==> config.mk <==
export PLATFORM = asap7
export DESIGN_NAME = uart_echo_ctrl
export DESIGN_NICKNAME = d
export VERILOG_FILES = /design/src/rtl/uart_ctrl_pkg.sv /design/src/rtl/uart_byte_fifo.sv /design/src/rtl/uart_echo_ctrl.sv
export SDC_FILE = /design/constraint.sdc
export NUM_CORES = 1
export LEC_CHECK = 0
export ABC_AREA = 0
export BUFFER_PORTS_ARGS = -buffer_cell BUFx2_ASAP7_75t_R
export CAP_MARGIN = 20
export CORE_MARGIN = 2
export CORE_UTILIZATION = 25
export CORNER = TC
export DETAILED_ROUTE_END_ITERATION = 6
export SLEW_MARGIN = 40
export SYNTH_ARGS = -nofsm -noshare
export SYNTH_HDL_FRONTEND = slang
export SYNTH_SLANG_ARGS = --single-unit
==> constraint.sdc <==
# times in ps, capacitances in fF
create_clock -name clk -period 358 [get_ports clk]
set_input_delay 89.5 -clock clk [delete_from_list [all_inputs] [get_ports clk]]
set_output_delay 89.5 -clock clk [all_outputs]
set_load 1 [all_outputs]
==> src/rtl/uart_ctrl_pkg.sv <==
// uart_ctrl_pkg: FSM encodings, character constants and FIFO level-width helper for the UART echo controller.
package uart_ctrl_pkg;
    typedef enum logic {R_IDLE, R_WAIT} rx_state_t;
    typedef enum logic [1:0] {T_IDLE, T_BUSY, T_DONE} tx_state_t;

    localparam logic [7:0] CHAR_CR = 8'h0D;
    localparam logic [7:0] CHAR_LF = 8'h0A;

    function automatic int lvl_w(input int depth);
        return $clog2(depth) + 1;
    endfunction
endpackage

==> src/rtl/uart_byte_fifo.sv <==
// uart_byte_fifo: DEPTH-entry byte FIFO with registered occupancy and a combinational head.
module uart_byte_fifo
    import uart_ctrl_pkg::*;
#(
    parameter int DEPTH = 8
) (
    input  logic                    clk,
    input  logic                    reset_n,
    input  logic                    push,
    input  logic                    pop,
    input  logic [7:0]              din,
    output logic [7:0]              head,
    output logic [lvl_w(DEPTH)-1:0] level,
    output logic                    full,
    output logic                    empty
);
    localparam int AW = $clog2(DEPTH);
    localparam int LW = lvl_w(DEPTH);

    logic [7:0]    mem [DEPTH];
    logic [AW-1:0] wptr, rptr;

    assign head  = mem[rptr];
    assign full  = level == LW'(DEPTH);
    assign empty = level == '0;

    always_ff @(posedge clk) begin
        if (push) mem[wptr] <= din;
    end

    always_ff @(posedge clk or negedge reset_n) begin
        if (!reset_n) begin
            wptr  <= '0;
            rptr  <= '0;
            level <= '0;
        end else begin
            if (push) wptr <= wptr + 1'b1;
            if (pop) rptr <= rptr + 1'b1;
            level <= level + LW'(push) - LW'(pop);
        end
    end
endmodule

==> src/rtl/uart_echo_ctrl.sv <==
// uart_echo_ctrl: RX->TX echo sequencer with error filtering and saturating counters.
// Define UART_ECHO_CRLF_EN to follow every echoed CR with an inserted LF.
module uart_echo_ctrl
    import uart_ctrl_pkg::*;
#(
    parameter int DEPTH = 8,
    parameter int CNT_W = 8
) (
    input  logic                    clk,
    input  logic                    reset_n,
    input  logic                    enable,
    input  logic                    cnt_clr,
    input  logic                    rxrdy,
    input  logic [7:0]              rx_data,
    input  logic                    ferr,
    input  logic                    perr,
    output logic                    clr,
    input  logic                    txrdy,
    output logic                    load,
    output logic [7:0]              tx_data,
    output logic [lvl_w(DEPTH)-1:0] fifo_level,
    output logic [CNT_W-1:0]        err_cnt,
    output logic [CNT_W-1:0]        drop_cnt,
    output logic                    irq
);
    rx_state_t  rstate, rnext;
    tx_state_t  tstate, tnext;
    logic       cap, cap_bad, arm, go, avail, push, pop, full, empty, bad, drop;
    logic [7:0] cap_data, head, tx_next;

    uart_byte_fifo #(.DEPTH(DEPTH)) u_fifo (
        .clk    (clk),
        .reset_n(reset_n),
        .push   (push),
        .pop    (pop),
        .din    (cap_data),
        .head   (head),
        .level  (fifo_level),
        .full   (full),
        .empty  (empty)
    );

    // clr marks the capture cycle; a pop in that same cycle frees a slot even at full
    assign bad  = clr & cap_bad;
    assign push = clr & ~cap_bad & (~full | pop);
    assign drop = clr & ~cap_bad & full & ~pop;

`ifdef UART_ECHO_CRLF_EN
    logic lf_pend, lf_cur;

    assign avail   = lf_pend | ~empty;
    assign tx_next = lf_pend ? CHAR_LF : head;
    assign pop     = load & ~lf_cur;

    always_ff @(posedge clk or negedge reset_n) begin
        if (!reset_n) begin
            lf_pend <= 1'b0;
            lf_cur  <= 1'b0;
        end else if (go) begin
            lf_cur  <= lf_pend;
            lf_pend <= 1'b0;
        end else if (pop && tx_data == CHAR_CR) begin
            lf_pend <= 1'b1;
        end
    end
`else
    assign avail   = ~empty;
    assign tx_next = head;
    assign pop     = load;
`endif

    always_comb begin
        rnext = rstate;
        cap   = 1'b0;
        case (rstate)
            R_IDLE: begin
                cap   = rxrdy;
                rnext = rxrdy ? R_WAIT : R_IDLE;
            end
            default: rnext = rxrdy ? R_WAIT : R_IDLE;
        endcase
    end

    always_comb begin
        tnext = tstate;
        go    = 1'b0;
        case (tstate)
            T_IDLE: begin
                go    = enable & txrdy & avail;
                tnext = go ? T_BUSY : T_IDLE;
            end
            T_BUSY:  tnext = txrdy ? T_BUSY : T_DONE;
            T_DONE:  tnext = txrdy ? T_IDLE : T_DONE;
            default: tnext = T_IDLE;
        endcase
    end

    always_ff @(posedge clk or negedge reset_n) begin
        if (!reset_n) begin
            rstate   <= R_IDLE;
            tstate   <= T_IDLE;
            clr      <= 1'b0;
            cap_data <= 8'h00;
            cap_bad  <= 1'b0;
            arm      <= 1'b0;
            load     <= 1'b0;
            tx_data  <= 8'h00;
            irq      <= 1'b0;
            err_cnt  <= '0;
            drop_cnt <= '0;
        end else begin
            rstate <= rnext;
            tstate <= tnext;
            clr    <= cap;
            arm    <= go;
            load   <= arm;
            irq    <= bad | drop;
            if (cap) begin
                cap_data <= rx_data;
                cap_bad  <= ferr | perr;
            end
            if (go) tx_data <= tx_next;
            // saturating; cnt_clr beats a same-cycle increment
            err_cnt  <= cnt_clr ? '0 : err_cnt + CNT_W'(bad & ~&err_cnt);
            drop_cnt <= cnt_clr ? '0 : drop_cnt + CNT_W'(drop & ~&drop_cnt);
        end
    end
endmodule

# After elaboration in Yosys (flattened, before gate mapping)
# Memories as Yosys holds them, arrays and structs flattened. A register that Yosys moved wholly into a read port is not among the register bits.
# Cells that the tools add are included.
# classes
n_bitwise	16
n_shift	0
muxes	11
magnitude_cmp	0
n_div	0
add_sub_neg	6
n_mul	0
reduce_logical	7
eq_ne	3
# op_table
cell	n
8-bit by 1-bit adder with 8-bit output	2
8-bit two-way mux	2
8-bit AND reduction	2
1-bit AND	9
3-bit by 1-bit adder with 3-bit output (second input constant)	2
1-bit two-way mux	6
2-bit one-hot mux with 3 select lines	1
4-bit by 1-bit adder with 4-bit output	1
4-bit equality test (second input constant)	1
4-bit zero test	1
2-bit two-way mux	2
1-bit inverter	4
4-bit by 1-bit subtractor with 4-bit output	1
1-bit zero test	3
1-bit bitwise OR	3
2-bit by 1-bit equality test with 1-bit output (second input constant)	1
2-bit equality test (second input constant)	1
2-bit zero test	1
# totals
mem_bits_rw	64
word_cells	57
ff_bits	42
in_bits	16
latch_bits	0
output_inout_bits	31
n_memories	1
romBits	0
# memory_table
name	words	width	rd	rd_ports_with_merged_regs	write_ports	line_no	text
u_fifo.mem	8	8	1	1	1	uart_byte_fifo.sv:20	logic [7:0] mem [DEPTH];

# Logic depth before layout (Yosys ltp)
# Gate-level depths: netlist (run 1).
# depth
ltp_word	7
depth_mapped	7
mapped_depth_nobuf	6

# Modules after synthesis
# From an unflattened synthesis (run 1), not the netlist that was laid out.
# unflattened
cells_unflattened	570
hier_area_um2	79.578
# by_module_without_submodules
module	area_each_um2	seq_area_each_um2	cells_per_inst	instances
uart_byte_fifo	51.949	22.453	382	1
uart_echo_ctrl	27.629	15.163	188	1

# Worst setup path after synthesis (run 1)
# No wires, ideal clock.
# synth_timing
path_kind	reg2reg
startpoint	register clr
endpoint	register u_fifo.level[2]
synth_period_minus_slack_ps	282.8
required_ps	339.1
arrival_ps	263.9
slack_ps	75.2
path_stages_with_launch	8
n_path_buf	1
setup_ps	18.9
cell_sequence	DFFASRHQNx1 INVx3 AND2x2 BUFx2 NAND2x1 FAx1 XNOR2x2 XNOR2x2
# synth_via
elab_chain_len	4
# synth_rtl
element	line_no	text
from (decl)	uart_echo_ctrl.sv:17	output logic clr,
from (signal assigned)	uart_echo_ctrl.sv:114	clr <= cap;
1-bit AND (2 in a row)	uart_echo_ctrl.sv:45	assign push = clr & ~cap_bad & (~full | pop);
4-bit by 1-bit adder with 4-bit output	uart_byte_fifo.sv:39	level <= level + LW'(push) - LW'(pop);
4-bit by 1-bit subtractor with 4-bit output	uart_byte_fifo.sv:39	
to (signal assigned)	uart_byte_fifo.sv:39	
to (decl)	uart_byte_fifo.sv:13	output logic [lvl_w(DEPTH)-1:0] level,
# Every way passes these cells.
# A chain may end at the register's enable or synchronous reset.

# Worst setup path in the final report (run 1)
# layout_timing
startpoint	register load
endpoint	output port load
# layout_rtl
element	line_no	text
from (decl)	uart_echo_ctrl.sv:19	output logic load,
from (signal assigned)	uart_echo_ctrl.sv:116	load <= arm;
# No word-level cell between the ends.

==> results of run 1 <==
through the flow:
stage	util	setup slack, ps	cell area, um2	cells
floorplan	-	75.2	85.7	618
global placement	0.272	68.5	89.5	757
detailed placement	0.272	60.5	89.5	757
CTS	0.290	41.6	95.6	789
global route	0.290	34.0	95.6	789
finish	0.290	45.9	95.6	789
registers in the layout, indices dropped and copies added (netlist names), 2 cells and up:
| register | count |
|---|---|
| cap_data | 8 |
| tstate | 2 |
| u_fifo.rptr | 3 |
| err_cnt | 8 |
| u_fifo.wptr | 3 |
| tx_data | 8 |
| u_fifo.level | 4 |
| drop_cnt | 8 |
| u_fifo.mem | 64 |
final timing paths:
path / startpoint / endpoint / slack, ps
worst min-delay path: rxrdy / rstate / 9
worst max-delay path: load / load / 46
worst max register to register: u_fifo.level[0] / u_fifo.mem[6][4] / 75
worst min register to register: arm / load / 47
max in group asynchronous: reset_n / tx_data[2] / 279
min in group asynchronous: reset_n / err_cnt[4] / 23
final cells by class:
class                           instances  share of cell area
Multi-Input combinational cell        361               0.413
Sequential cell                       114               0.393
Clock buffer                           29              0.0611
Timing Repair Buffer                   54              0.0450
Tap cell                              134              0.0409
Tie cell                               50              0.0229
Inverter                               44              0.0210
Clock inverter                          3             0.00259
critical path: stages (launching register included):
cell and delay, ps:
DFFASRHQNx1 91, INVx3 23, BUFx2 24
cell families (layout without fill, tap and decap cells):
group,after synthesis,count (layout),synth area share
flip-flops,114,114,0.450
AND/OR/NAND/NOR,219,219,0.250
buffers and inverters,93,130,0.0763
other,1,50,0.000524
adder cells (fa/ha/maj),1,1,0.00244
XOR/XNOR,14,14,0.0271
AO/OA/AOI/OAI,127,127,0.193
power groups by stage:
stage          logic [mW]  registers (mW)  clock network [mW]
2_1_floorplan       0.451           0.632                   0
3_5_place_dp        0.491           0.671                   0
3_3_place_gp        0.488           0.670                   0
5_1_grt             0.514           0.670               0.519
6_report            0.487           0.659               0.501
4_1_cts             0.492           0.661               0.505
synthesized netlist by cell type, types with 2 or more instances:
cell type    count  share of area
AOI21x1         66          0.092
AOI211x1         2         0.0042
DFFHQNx1        64           0.22
OR3x1            8         0.0084
AND2x2          12          0.013
OAI21x1          5         0.0070
OA21x2           8         0.0098
XNOR2x2         10          0.019
INVx3            2         0.0017
BUFx6f           9          0.016
OA31x2          10          0.026
BUFx2           32          0.028
OR4x1            4         0.0049
NOR2x1          16          0.017
OA211x2          3         0.0042
NAND2x1         77          0.081
AND3x1          13          0.014
AND5x1           2         0.0028
AO31x2           2         0.0056
DFFASRHQNx1     50           0.23
XOR2x2           3         0.0058
AND4x1          67          0.082
NOR3x1           2         0.0038
INVx1           41          0.021
AO21x1          14          0.015
AND3x2           2         0.0024
OR5x1           12          0.017
AO33x2          16          0.028
BUFx3            7         0.0073
metal layers:
metal | wire, um | GRT usage | up-vias
M1 | - | - | 2122
M2 | 743 | 0.0992 | 3128
M3 | 859 | 0.0847 | 273
M4 | 130 | 0.0170 | 40
M5 | 29 | 0.00979 | 0
M6 | 0 | 0 | 0
M7 | 0 | 0 | -
==> impl_metrics.csv, run 1 <==
group,metric,value,unit
power,p_comb_frac,0.296,
floorplanning,io_pins,47,
power,p_leak,74.0,nW
setup_path,rr_worst_depth,4,
timing,worst_pin_slew,173,ps
power,p_switching,552,uW
flow_run,drv_cap,0,
timing,hold_viol,0,
global_routing,overflow,0,
timing,fin_crit_sh,0.872,
timing,finClkSkew,5.41,ps
clock_network,cts_sinks,114,
timing,tns,0,ps
placement,dp_hpwl,1.25,mm
layout,drive_gt1_frac,0.244,
synthesis,ys_warn_count,1,
synthesis,synthFlopType,"DFFHQNx1",
clock_network,htree_levels,4,
route,routed_wl,1.76,mm
layout,antenna_cells,0,
timing,holdWs,8.74,ps
synthesis,ys_ff_latch,114,
layout,areaGrowthSynthToFinish,14.5,%
setup_path,cp_data_required_time,269,ps
floorplanning,rows,67,
power,powerDensity,17200,nW/um2
worst_hold_path,hold_depth,1,
layout,regArea,37.6,um2
setup_path,critPathMaxFanout,8,
worst_hold_path,hold_path_class,"in2reg",
timing,slew_viol_final,0,
clock_network,cts_tree,"done",
global_routing,track_usage,0.0434,
route,viasPerCell,7.05,
layout,layout_common_cells,"NAND2x1, AND4x1, AOI21x1",
route,route.detailed.drc,0,
route,vias,5563,
global_routing,grt_pass1_wl,2.77,mm
power,p_seq_frac,0.400,
timing,relSlewSlack,0.459,
power,power,1.65,mW
outcome,status,"finished clean",
route,postRouteAntennaNets,0,
synthesis,yosysSeqAreaShare,0.450,
synthesis,netlist-cell-type-count,39,
power,p_clk_frac,0.304,
power,switching_share,0.335,
floorplanning,die_x,22.3,um
floorplanning,core,329,um2
clock_network,clockBufferDepth,2,
setup_path,critPathArrivalTime,223,ps
timing,report.final.setup_viol,0,
power,intPower,1.09,mW
layout,fillCellCount,1437,
floorplanning,die-area,496,um2
clock_network,ctsHoldBuffers,0,
placement,port_buffers,46,
clock_network,cts.reportedPaths.clkPinSlew,14,ps
timing,grt_setup_unrepaired,"false",
synthesis,syn_inst,569,
synthesis,syn_area_per_cell,0.147,um2
global_routing,grt_max_degree,68,
timing,max_freq,3.20,GHz
synthesis,async_flop_share,0.439,
global_routing,grt_pass1_vias,4976,
setup_path,critical_path_class,"reg2out",
clock_network,cts_resized,0,
layout,multi_input_area,39.5,um2
setup_path,end_kind,"output pin",
timing,finalCriticalPeriod,312,ps
floorplanning,die_h,22.3,um
clock_network,postCtsSetupRepairBufs,0,
power,vdd.ir_drop.worst,0.00402,V
synthesis,synthesis.area,83.5,um2
route,drtIter0Drc,156,
clock_network,cts_buffers,17,
route,wl_per_cell,2.23,um
route,drtPass1Iterations,3,
layout,nets,659,
setup_path,startpoint_type,"flip-flop",
clock_network,clk_latency,83,ps
layout,layout_commonest_cell,"NAND2x1",
clock_network,cts_root_buf,"BUFx4",
floorplanning,initial_core_util,0.254,
placement,routabilityCongestion,0.549,
(Power assumes the default switching activity.)
==> run 2, diff against run 1 <==
==> constraint.sdc (replaced) <==
# times in ps, capacitances in fF
create_clock -name clk -period 300 [get_ports clk]
set_input_delay 75 -clock clk [delete_from_list [all_inputs] [get_ports clk]]
set_output_delay 75 -clock clk [all_outputs]
set_load 1 [all_outputs]
==> impl_metrics.csv, run 2 (synthesis gave the netlist of run 1 again) <==
group,metric,value,unit
outcome,status,"finished clean",
timing,finClkSkew,5.29,ps
global_routing,m3_usage,0.0859,
setup_path,critical_path_class,"reg2out",
timing,finalCriticalPeriod,287,ps
floorplanning,rows,67,
clock_network,cts.reportedPaths.clkPinSlew,15,ps
clock_network,clk_latency,84,ps
setup_path,end_kind,"output pin",
route,wl_per_cell,2.25,um
setup_path,critPathMaxStageDelay,71,ps
timing,grt_setup_unrepaired,"false",
clock_network,cts_root_buf,"BUFx4",
setup_path,critPathMaxFanout,4,
floorplanning,die_h,22.3,um
route,routed_wl,1.81,mm
layout,largest_reg_flops,64,
clock_network,clockBufferDepth,2,
timing,slew_viol_final,0,
global_routing,grt_max_degree,67,
floorplanning,core,329,um2
power,powerDensity,19800,nW/um2
floorplanning,die_x,22.3,um
floorplanning,io_pins,47,
timing,worst_pin_slew,143,ps
setup_path,critPathArrivalTime,212,ps
global_routing,grt_use_m4,0.0171,
layout,fillCellCount,1456,
global_routing,track_usage,0.0439,
setup_path,cpMaxStageDelayCell,"DFFASRHQNx1",
power,vdd.ir_drop.worst,0.00442,V
floorplanning,initial_core_util,0.254,
setup_path,startpoint_type,"flip-flop",
clock_network,cts_tree,"done",
timing,fin_crit_sh,0.956,
power,p_leak,75.1,nW
setup_path,cp_data_required_time,225,ps
placement,dp_hpwl,1.30,mm
clock_network,htree_levels,4,
route,route.detailed.drc,0,
global_routing,m2_usage,0.100,
layout,regMostFlops,"u_fifo.mem",
timing,report.final.setup_viol,0,
flow_run,drv_cap,0,
timing,holdWs,6.31,ps
placement,port_buffers,46,
route,drtIter0Drc,167,
route,viasPerCell,6.98,
timing,tns,0,ps
layout,layout_commonest_cell,"NAND2x1",
timing,hold_viol,0,
clock_network,cts_sinks,114,
timing,max_freq,3.49,GHz
layout,areaGrowthSynthToFinish,15.3,%
global_routing,overflow,0,
worst_hold_path,hold_path_class,"in2async",
timing,relSlewSlack,0.552,
global_routing,grt_pass1_wl,2.79,mm
setup_path,path_cells,"INVx1, BUFx2",
layout,layout_common_cells,"NAND2x1, AND4x1, AOI21x1",
layout,antenna_cells,0,
route,postRouteAntennaNets,0,
floorplanning,die-area,496,um2
global_routing,busiest_layer,"M2",
clock_network,cts_buffers,17,
placement,routabilityCongestion,0.539,
route,vias,5618,
global_routing,grt_pass1_vias,4940,
layout,drive_gt1_frac,0.262,
route,drtPass1Iterations,4,
layout,nets,675,
-- run 2: cell types whose count changed in the layout (fill, tap and decap cells not counted), sizes merged --
cell / before / now
BUF: 83 / 93
INV: 47 / 53
-- run 2: layout make-up --
cell class | count | area [um2] | area share
Multi-Input combinational cell | 361 | 39.5 | 0.410
Sequential cell | 114 | 37.6 | 0.391
Timing Repair Buffer | 70 | 5.79 | 0.0601
Clock buffer | 23 | 4.46 | 0.0463
Tap cell | 134 | 3.91 | 0.0406
Tie cell | 50 | 2.19 | 0.0227
Inverter | 44 | 2.01 | 0.0209
Clock inverter | 9 | 0.802 | 0.00833
-- run 2: path summary, 6_finish.rpt --
check	startpoint	to	slack, ps	cells after the start
worst max-delay path	drop_cnt[1]	drop_cnt[1]	13	2
worst min register to register	arm	load	47	1
worst max register to register	u_fifo.level[0]	u_fifo.wptr[2]	16	5
max in group asynchronous	reset_n	cap_data[3]	211	2
worst min-delay path	reset_n	err_cnt[3]	6	1
min in group clk	cnt_clr	err_cnt[7]	7	2
-- run 2: repair_timing --
| item | 4_1_cts | 5_1_grt |
|---|---|---|
| setup buffers | 0 | 10 |
| hold buffers | 1 | 0 |
| endpoints found under the hold margin | 1 | 0 |
| resized for setup | 0 | 0 |
| setup endpoints to repair | 0 | 5 |
-- run 2: stage by stage --
stage          cell area, um2  utilization  power [mW]  setup WS [ps]  std cells
6_report                 96.3        0.292        1.91           13.2        805
5_1_grt                  96.3        0.292        1.98           2.51        805
2_1_floorplan            85.7            -        1.29           17.2        618
4_1_cts                  95.4        0.290        1.91           5.68        795
3_3_place_gp             90.0        0.273        1.39           27.5        762
3_5_place_dp             90.0        0.273        1.40           24.6        762
-- run 2: power by group --
part           total (mW)  internal [mW]  switching [mW]
Clock               0.522          0.319           0.202
Sequential          0.785          0.641           0.145
Combinational       0.604          0.274           0.330
Total                1.91           1.23           0.677
-- run 2: critical path: cells and delay by family (launching register included) --
| kind | cells | cell delay (ps) |
|---|---|---|
| buffers and inverters | 2 | 56 |
| DFF | 1 | 71 |
-- run 2: layer usage --
metal  wire [um]  vias to the layer above
M1             -                     2154
M2           768                     3147
M3           888                      271
M4           125                       46
M5            29                        0
M6             0                        0
M7             0                        -
==> run 3, diff against run 2 <==
--- a/config.mk
+++ b/config.mk
@@ -6,7 +6,7 @@
 export NUM_CORES = 1
 export LEC_CHECK = 0
 export ABC_AREA = 0
-export BUFFER_PORTS_ARGS = -buffer_cell BUFx2_ASAP7_75t_R
+export BUFFER_PORTS_ARGS = -buffer_cell BUFx4_ASAP7_75t_R
 export CAP_MARGIN = 20
 export CORE_MARGIN = 2
 export CORE_UTILIZATION = 25
==> impl_metrics.csv, run 3 (synthesis gave the netlist of run 1 again) <==
group,metric,value,unit
power,p_clk_frac,0.255,
floorplanning,rows,67,
floorplanning,io_pins,47,
global_routing,grt_max_degree,68,
clock_network,cts_root_buf,"BUFx4",
power,p_comb_frac,0.327,
placement,placed_cell_area,91.6,um2
clock_network,cts_sinks,114,
timing,slew_viol_final,0,
layout,largest_reg_flops,64,
power,switching_share,0.365,
timing,worst_pin_slew,130,ps
global_routing,track_usage,0.0448,
setup_path,rrSetupSlack,18,ps
timing,max_freq,3.45,GHz
setup_path,startpoint_type,"flip-flop",
setup_path,end_kind,"output pin",
flow_run,drv_cap,0,
layout,antenna_cells,0,
route,m4_length,142,um
power,intPower,1.20,mW
clock_network,cts_tree,"done",
route,postRouteAntennaNets,0,
layout,fin_area,97.4,um2
timing,tns,0,ps
power,vdd.ir_drop.worst,0.00408,V
global_routing,grt_pass1_vias,4976,
power,p_switching,691,uW
power,powerDensity,19400,nW/um2
placement,routabilityCongestion,0.536,
timing,hold_viol,0,
floorplanning,initial_core_util,0.254,
clock_network,htree_levels,4,
layout,nets,676,
route,wl_per_cell,2.28,um
layout,layout_common_cells,"NAND2x1, AND4x1, AOI21x1",
setup_path,cp_data_required_time,225,ps
clock_network,cts.reportedPaths.clkPinSlew,17,ps
setup_path,critical_path_class,"reg2out",
floorplanning,core,329,um2
floorplanning,die-area,496,um2
clock_network,clk_latency,85,ps
power,p_seq_frac,0.418,
route,routed_wl,1.84,mm
layout,areaGrowthSynthToFinish,16.6,%
power,p_leak,77.6,nW
route,viasPerCell,7.03,
outcome,status,"finished clean",
clock_network,clockBufferDepth,2,
route,drtPass1Iterations,4,
timing,finClkSkew,6.06,ps
floorplanning,die_h,22.3,um
setup_path,critPathArrivalTime,215,ps
route,dr_wl_m3,879,um
layout,fillCellCount,1486,
timing,fin_crit_sh,0.967,
route,drtIter0Drc,204,
global_routing,grt_pass1_wl,2.83,mm
global_routing,overflow,0,
placement,port_buffers,46,
clock_network,cts_buffers,17,
setup_path,critPathMaxFanout,5,
route,route.detailed.drc,0,
timing,report.final.setup_viol,0,
route,vias,5669,
timing,relSlewSlack,0.592,
layout,regMostFlops,"u_fifo.mem",
worst_hold_path,hold_path_class,"in2async",
layout,drive_gt1_frac,0.266,
floorplanning,die_x,22.3,um
route,wl_m2,790,um
setup_path,rr_worst_depth,5,
layout,layout_commonest_cell,"NAND2x1",
timing,finalCriticalPeriod,290,ps
placement,dp_hpwl,1.31,mm
run 3: cell count changes in the layout (fill, tap and decap cells not counted), sizes merged:
cell / previous run / this run
BUF: 93 / 89
CKINVDC: 0 / 1
INV: 53 / 57
run 3: path summary, 6_finish.rpt:
path / startpoint / end
min in group clk: cnt_clr / err_cnt[7]
worst min register to register: arm / load
max in group asynchronous: reset_n / tx_data[7]
worst max-delay path: load / load
worst max register to register: u_fifo.level[0] / u_fifo.wptr[1]
worst min-delay path: reset_n / err_cnt[4]
run 3: repair_timing:
item	CTS	global route
setup endpoints to repair	2	5
endpoints found under the hold margin	1	0
setup buffers	2	6
hold buffers	1	0
gates resized for setup	0	2
run 3: layer usage:
layer | track usage | share of wire | vias to the layer above
M5 | 0.00995 | 0.016 | 0
M1 | - | - | 2157
M2 | 0.104 | 0.43 | 3165
M4 | 0.0170 | 0.077 | 43
M3 | 0.0864 | 0.48 | 304
M7 | 0 | 0 | -
M6 | 0 | 0 | 0
run 3: metrics by stage:
stage               cells  power, mW  utilization  hold slack, ps  worst slack [ps]
floorplan             618       1.29            -            46.6              17.2
global placement      765       1.42        0.278            46.9              28.3
detailed placement    765       1.42        0.278            47.5              25.7
CTS                   800       1.90        0.294            5.39              1.65
global route          806       1.96        0.296            3.08            -0.668
finish                806       1.89        0.296            5.21              9.94
run 3: area by class of cell:
cell class	instances	area (um2)	area share
Multi-Input combinational cell	361	39.5	0.406
Sequential cell	114	37.6	0.386
Timing Repair Buffer	71	7.10	0.0729
Tap cell	134	3.91	0.0401
Clock buffer	18	3.54	0.0364
Tie cell	50	2.19	0.0225
Inverter	44	2.04	0.0210
Clock inverter	14	1.47	0.0151
run 3: power groups by stage:
stage | Combinational (mW) | Clock [mW] | Sequential [mW]
after floorplan | 0.538 | 0 | 0.754
after global placement | 0.610 | 0 | 0.805
after detailed placement | 0.613 | 0 | 0.805
after CTS | 0.622 | 0.489 | 0.791
after global routing | 0.653 | 0.504 | 0.800
final | 0.618 | 0.482 | 0.790
run 3: worst max-delay path, stage by stage (launching register included):
cell and delay [ps]:
DFFASRHQNx1 81, INVx3 21, BUFx4 29
